==> config.mk <==
export PLATFORM = asap7
export DESIGN_NAME = serial_addsub_unit
export DESIGN_NICKNAME = d
export VERILOG_FILES = /design/src/rtl/serial_addsub_unit.sv
export SDC_FILE = /design/constraint.sdc
export NUM_CORES = 1
export LEC_CHECK = 0
export BUFFER_PORTS_ARGS = -buffer_cell BUFx3_ASAP7_75t_R
export CELL_PAD_IN_SITES_DETAIL_PLACEMENT = 1
export CELL_PAD_IN_SITES_GLOBAL_PLACEMENT = 1
export CORE_UTILIZATION = 40
export CORNER = TC
export DETAILED_ROUTE_END_ITERATION = 6
export HOLD_SLACK_MARGIN = 10.0
export PLACE_DENSITY = 0.81
export SETUP_SLACK_MARGIN = 20.0
export SLEW_MARGIN = 5
export SYNTH_ARGS = -nofsm -noshare
export SYNTH_HDL_FRONTEND = slang
export SYNTH_SLANG_ARGS = --single-unit
==> constraint.sdc <==
# times in ps, capacitances in fF
create_clock -name clk -period 530 [get_ports clk]
set_input_delay 106 -clock clk [delete_from_list [all_inputs] [get_ports clk]]
set_output_delay 106 -clock clk [all_outputs]
set_load 2 [all_outputs]
==> src/rtl/serial_addsub_unit.sv <==
// Multi-cycle adder/subtractor: WIDTH bits processed CHUNK bits per clock, LSB slice first.
// Optional macro ADDSUB_SAT_EN clamps the result to signed max/min on signed overflow.
module serial_addsub_unit #(
    parameter int WIDTH = 16,
    parameter int CHUNK = 4
) (
    input  logic             clk,
    input  logic             rst,
    input  logic             start,
    input  logic             sub,
    input  logic [WIDTH-1:0] op_a,
    input  logic [WIDTH-1:0] op_b,
    output logic             busy,
    output logic             done,
    output logic [WIDTH-1:0] result,
    output logic             carry_out,
    output logic             overflow,
    output logic             zero
);

    localparam int N  = (CHUNK >= 1) ? WIDTH / CHUNK : 1;
    localparam int CW = (N > 1) ? $clog2(N) : 1;

    generate
        if (CHUNK < 1 || (WIDTH % CHUNK) != 0) begin : g_bad_params
            $error("serial_addsub_unit: WIDTH must be a positive multiple of CHUNK");
        end
    endgenerate

    typedef enum logic {IDLE, RUN} state_t;

    state_t            state, state_nx;
    logic              accept, last;
    logic [WIDTH-1:0]  a_reg, b_reg, work;
    logic              carry;
    logic [CW-1:0]     cnt;
    logic [CHUNK-1:0]  a_slice, b_slice;
    logic [CHUNK:0]    slice_sum;
    logic [WIDTH-1:0]  full_sum, final_res;
    logic              ovf;

    always_ff @(posedge clk or posedge rst) begin
        if (rst) state <= IDLE;
        else     state <= state_nx;
    end

    always_comb begin
        state_nx = state;
        accept   = 1'b0;
        last     = 1'b0;
        case (state)
            IDLE: begin
                if (start) begin
                    accept   = 1'b1;
                    state_nx = RUN;
                end
            end
            RUN: begin
                if (cnt == CW'(N - 1)) begin
                    last     = 1'b1;
                    state_nx = IDLE;
                end
            end
            default: state_nx = IDLE;
        endcase
    end

    // The final slice is merged combinationally so outputs load the complete sum in one edge
    always_comb begin
        a_slice   = a_reg[cnt*CHUNK +: CHUNK];
        b_slice   = b_reg[cnt*CHUNK +: CHUNK];
        slice_sum = {1'b0, a_slice} + {1'b0, b_slice} + {{CHUNK{1'b0}}, carry};
        full_sum  = work;
        full_sum[cnt*CHUNK +: CHUNK] = slice_sum[CHUNK-1:0];
        ovf       = (a_reg[WIDTH-1] == b_reg[WIDTH-1]) && (full_sum[WIDTH-1] != a_reg[WIDTH-1]);
        final_res = full_sum;
`ifdef ADDSUB_SAT_EN
        if (ovf) begin
            final_res = a_reg[WIDTH-1] ? {1'b1, {(WIDTH-1){1'b0}}} : {1'b0, {(WIDTH-1){1'b1}}};
        end
`endif
    end

    always_ff @(posedge clk or posedge rst) begin
        if (rst) begin
            a_reg     <= '0;
            b_reg     <= '0;
            work      <= '0;
            carry     <= 1'b0;
            cnt       <= '0;
            busy      <= 1'b0;
            done      <= 1'b0;
            result    <= '0;
            carry_out <= 1'b0;
            overflow  <= 1'b0;
            zero      <= 1'b0;
        end else begin
            done <= 1'b0;
            if (accept) begin
                a_reg <= op_a;
                b_reg <= op_b ^ {WIDTH{sub}};
                carry <= sub;
                cnt   <= '0;
                busy  <= 1'b1;
            end else if (state == RUN) begin
                work  <= full_sum;
                carry <= slice_sum[CHUNK];
                cnt   <= cnt + 1'b1;
                if (last) begin
                    cnt       <= '0;
                    result    <= final_res;
                    carry_out <= slice_sum[CHUNK];
                    overflow  <= ovf;
                    zero      <= (final_res == '0);
                    done      <= 1'b1;
                    busy      <= 1'b0;
                end
            end
        end
    end

endmodule

# --- After elaboration in Yosys (flattened, before gate mapping) ---
# Index checks and enable logic that the tools add are counted.
totals:
  reg_bits: 73
  input_bits: 36
  out_inout_bits: 21
classes:
  n_addsub: 4
  n_eq_ne: 3
  shift: 4
  n_mux: 18
  bitwise_logic: 3
  n_reduce_logical: 7
op_table:
  columns: ["operator", "n"]
  rows:
  - ["$neg 4->34", 1]
  - ["$shift 4x34->16 const A", 1]
  - ["$shiftx 4x34->16", 1]
  - ["$shiftx 16x5->4", 2]
  - ["$bwmux 16", 1]
  - ["$logic_not 16->1", 1]
  - ["$xor 16x16->16", 1]
  - ["$mux 1", 13]
  - ["$mux 2", 3]
  - ["$add 4x4->5", 1]
  - ["$add 5x1->5", 1]
  - ["$reduce_and 2->1", 2]
  - ["$reduce_bool 2->1", 2]
  - ["$reduce_and 3->1", 1]
  - ["$add 2x1->2 const B", 1]
  - ["$eq 2x2->1 const B", 1]
  - ["$not 1->1", 2]
  - ["$pmux 1 s2", 1]
  - ["$eq 1x1->1", 1]
  - ["$logic_and 1x1->1", 1]
  - ["$ne 1x1->1", 1]

# --- Depth between registers and ports, before layout ---
logic_depth:
  word_depth: 7
  depth_mapped: 16

# --- Worst setup path after synthesis ---
# OpenSTA, ideal clock, no wires.
synth_timing:
  path_kind: "register -> register"
  startpoint: "register cnt[1]"
  endpoint: "register zero"
  setup_ps: 21.7
  arrival_ps: 536.0
  t_required_ps: 508.3
  setup_slack_ps: -27.6
  stages_incl_launch_ff: 17
  n_path_buf: 5
  period_less_slack_ps: 557.6
  cell_sequence: "DFFASRHQNx1 -> BUFx6f -> BUFx4f -> BUFx3 -> BUFx2 -> OA211x2 -> AO21x1 -> FAx1 -> MAJx2 -> NAND2x1 -> AND2x2 -> FAx1 -> BUFx2 -> AND5x1 -> AND5x1 -> OA211x2 -> AO32x1"
synth_via:
  elab_chain_cells: 6
  word_cells_on_any_way: 13
  cone_classes: "add/sub: 3; eq/ne: 1; shift: 4; mux: 3; reduce/logical: 2"
synth_rtl:
  columns: ["item", "line_no", "source"]
  rows:
  - ["start: declaration", "36", "logic [CW-1:0] cnt;"]
  - ["start signal: assignment", "108", "cnt <= cnt + 1'b1;"]
  - ["$shiftx 16x5->4, on equally long branches", "70, 71", null]
  - ["$add 4x4->5", "72", "slice_sum = {1'b0, a_slice} + {1'b0, b_slice} + {{CHUNK{1'b0}}, carry};"]
  - ["$add 5x1->5", "72", null]
  - ["$shiftx 4x34->16", "74", "full_sum[cnt*CHUNK +: CHUNK] = slice_sum[CHUNK-1:0];"]
  - ["$bwmux 16", "74", null]
  - ["$logic_not 16->1", "114", "zero <= (final_res == '0);"]
  - ["end signal: assignment", "114", null]
  - ["end: declaration", "18", "output logic zero"]
# Parallel ways exist; a longest one is shown, timed or not.
# A chain may end at the register's enable or synchronous reset.

# --- Worst setup path after layout ---
# Ends and elaborated chain as after synthesis.

==> impl_metrics.tcl <==
set metrics [dict create \
    status "complete, no violations" \
    max_stage_delay_ps 64 \
    drc 0 \
    min_path_type "register to register" \
    period_share_pct 93.6 \
    rr_worst_depth 14 \
    yosysTopAreaCellShare_pct 47.7 \
    dp_cells 594 \
    grt_setup_unrepaired "false" \
    drv_slew 0 \
    yosysSeqAreaShare_pct 47.7 \
    grt.total_usage_pct 7.41 \
    slowest_stage "DFFASRHQNx1" \
    synth_common_cells "DFFASRHQNx1 (73), NAND2x1 (62), OA21x2 (55), INVx1 (40)" \
    cp.required_ps 575 \
    post-place-ws_ps -3.41 \
    m2Wirelength_um 422 \
    stdcell_count 620 \
    cap_violations 0 \
    initial_core_util_pct 40.8 \
    die-area_um2 197 \
    worstPathArrival_ps 542 \
    dr.max_layer_used "M5" \
    synthTopCellsByArea "DFFASRHQNx1 (48%), OA21x2 (9.7%), NAND2x1 (9.3%)" \
    synth.largest_area_cell "DFFASRHQNx1" \
    tightest_slew_ps 171 \
    ys.flop_type "DFFASRHQNx1" \
    ios 57 \
    place_area_um2 67.6 \
    grt_pass1_wl_mm 1.86 \
    relSlewSlack_pct 46.5 \
    ys_types 28 \
    period_needed_ps 496 \
    critical_path.cell_chain "BUFx3 > BUFx4f > NAND2x1 > OA211x2 > NOR2x1 > MAJx2 > NAND2x1 > AND2x2 > FAx1 > BUFx3 > AND5x1 > AND5x1 > OA211x2 > AO32x1" \
    cts.path.max_buffers 2 \
    r2r_slack_ps 34 \
    wirelength_mm 1.10 \
    cp-end-kind "register" \
    dpl.hpwl_um 829 \
    fin_nets 566 \
    cts_tree "done" \
    p_leak_nw 47.4 \
    setup_violations 0 \
    power_w 0.00121 \
    start_kind "register" \
    first_iter_violations 116 \
    whs_path_depth 1 \
    crit_buf_inv 3 \
    num_vias 3861 \
    grt_max_degree 39 \
    critPathKind "register to register" \
    ys_warn_count 1 \
    whs_endpoint "result[13]$_DFFE_PP0P_" \
    r2r-start "cnt[1]$_DFFE_PP0P_" \
    hold_viol 0 \
    cp_max_fo 22 \
    peakVddDrop_v 0.00357 \
    clock_latency_ps 65 \
    first_global_vias 3782 \
    postRouteAntennaNets 0 \
    io_buffers 56 \
    powerDensity_nw_per_um2 17100 \
    syn_inst 391 \
    cts_buffers 9 \
    h-tree-depth 3 \
    synthArstFlopShare_pct 100 \
    syn_to_final_growth_pct 21.6 \
    ctsRootBufferMaster "BUFx4" \
    synth_area_per_cell_um2 0.148 \
    fin_skew_ps 4.68 \
    diodes 0 \
    synth_seq_cells 73 \
    syn_area_um2 58.1 \
    yosys.cell_count.top_type "DFFASRHQNx1" \
    cts_sinks 73 \
    drt_pass1_iterations 2 \
    fp.coreArea_um2 142 \
    clk_pin_slew_ps 23 \
    grt-ovfl-total 0 \
    routabilityCongestion 0.558 \
    hp-start "result[13]$_DFFE_PP0P_" \
    die_h_um 14.0 \
    path_delay_family "simple AND/OR/NAND/NOR gates" \
    drive_gt1_share_pct 37.0 \
    rows 44 \
    max_clock_freq_mhz 2010 \
    fin_util_pct 49.6 \
    wl_m4_um 81 \
    wire_per_inst_um 1.78 \
    rr_endpoint "zero$_DFFE_PP0P_" \
    dieWidth_um 14.0 \
    setup_ws_ps 33.7 \
    viasPerCell 6.23 \
    dr_wl_m3_um 569 \
    final_area_um2 70.6 \
]
==> how the worst max path moves through the flow <==
stage | startpoint | endpoint | slack [ps] | cells past startpoint
floorplan | cnt[1]$_DFFE_PP0P_ | zero$_DFFE_PP0P_ | -3 | 16
global placement | cnt[1]$_DFFE_PP0P_ | zero$_DFFE_PP0P_ | 10 | 11
detailed placement | cnt[1]$_DFFE_PP0P_ | zero$_DFFE_PP0P_ | -3 | 11
CTS | cnt[1]$_DFFE_PP0P_ | zero$_DFFE_PP0P_ | 27 | 14
global route | cnt[1]$_DFFE_PP0P_ | zero$_DFFE_PP0P_ | 22 | 14
finish | cnt[1]$_DFFE_PP0P_ | zero$_DFFE_PP0P_ | 34 | 14
==> where the power goes <==
| part | leakage, nW | switching, W | internal [W] | total (W) |
|---|---|---|---|---|
| sequential | 13.7 | 0.0000652 | 0.000287 | 0.000352 |
| combinational | 31.1 | 0.000356 | 0.000371 | 0.000727 |
| clock | 2.68 | 0.0000584 | 0.0000685 | 0.000127 |
==> final cells by class <==
cell class,count,area [µm²]
Fill cell,927,71.8
Clock buffer,14,1.88
Tap cell,88,2.57
Inverter,41,1.85
Multi-Input combinational cell,252,26.4
Sequential cell,73,27.7
Timing Repair Buffer,77,6.82
Clock inverter,2,0.175
Tie cell,73,3.19
==> stage by stage <==
| stage | TNS (ps) | hold slack [ps] |
|---|---|---|
| final | 0 | 56.0 |
| after global routing | 0 | 53.6 |
| after CTS | 0 | 56.4 |
| after detailed placement | -3.41 | 57.1 |
| after global placement | 0 | 57.1 |
| after floorplan | -3.31 | 53.6 |
==> cell usage in the layout, fill, tap and decap left out, types with 3 or more instances in the layout <==
cell type	Yosys	layout
AND2x2	10	10
AND3x1	12	12
AO21x1	16	16
AO22x1	3	3
AO32x1	5	5
AOI21x1	17	17
BUFx10	0	3
BUFx3	3	75
BUFx4	0	9
DFFASRHQNx1	73	73
FAx1	3	3
INVx1	40	39
NAND2x1	62	62
NOR2x1	10	10
OA211x2	11	11
OA21x2	55	55
OAI21x1	10	10
OR2x2	8	8
OR3x1	4	4
TIEHIx1	1	73
XNOR2x1	3	3
XOR2x2	17	17
==> cell families after synthesis <==
logic type	share of synthesized area, %
AOI/OAI and AO/OA	22.0
xor gates and xnor gates	5.60
adders and majority gates	1.28
buffers and inverters	6.73
DFF	47.7
other	0.0753
and+or+nand+nor	16.6
==> per-layer routing <==
layer	up-vias	GRT usage (%)
M7	-	0
M6	0	0
M5	0	1.73
M4	29	3.50
M3	150	15.3
M2	2213	15.6
M1	1469	-
==> timing repair <==
action	CTS	global route
pin swaps	1	1
hold buffers	0	0
setup buffers	5	5
gates resized for setup	0	1
endpoints found under the setup margin	1	1
Note: power is estimated with default switching activity, not from simulation.
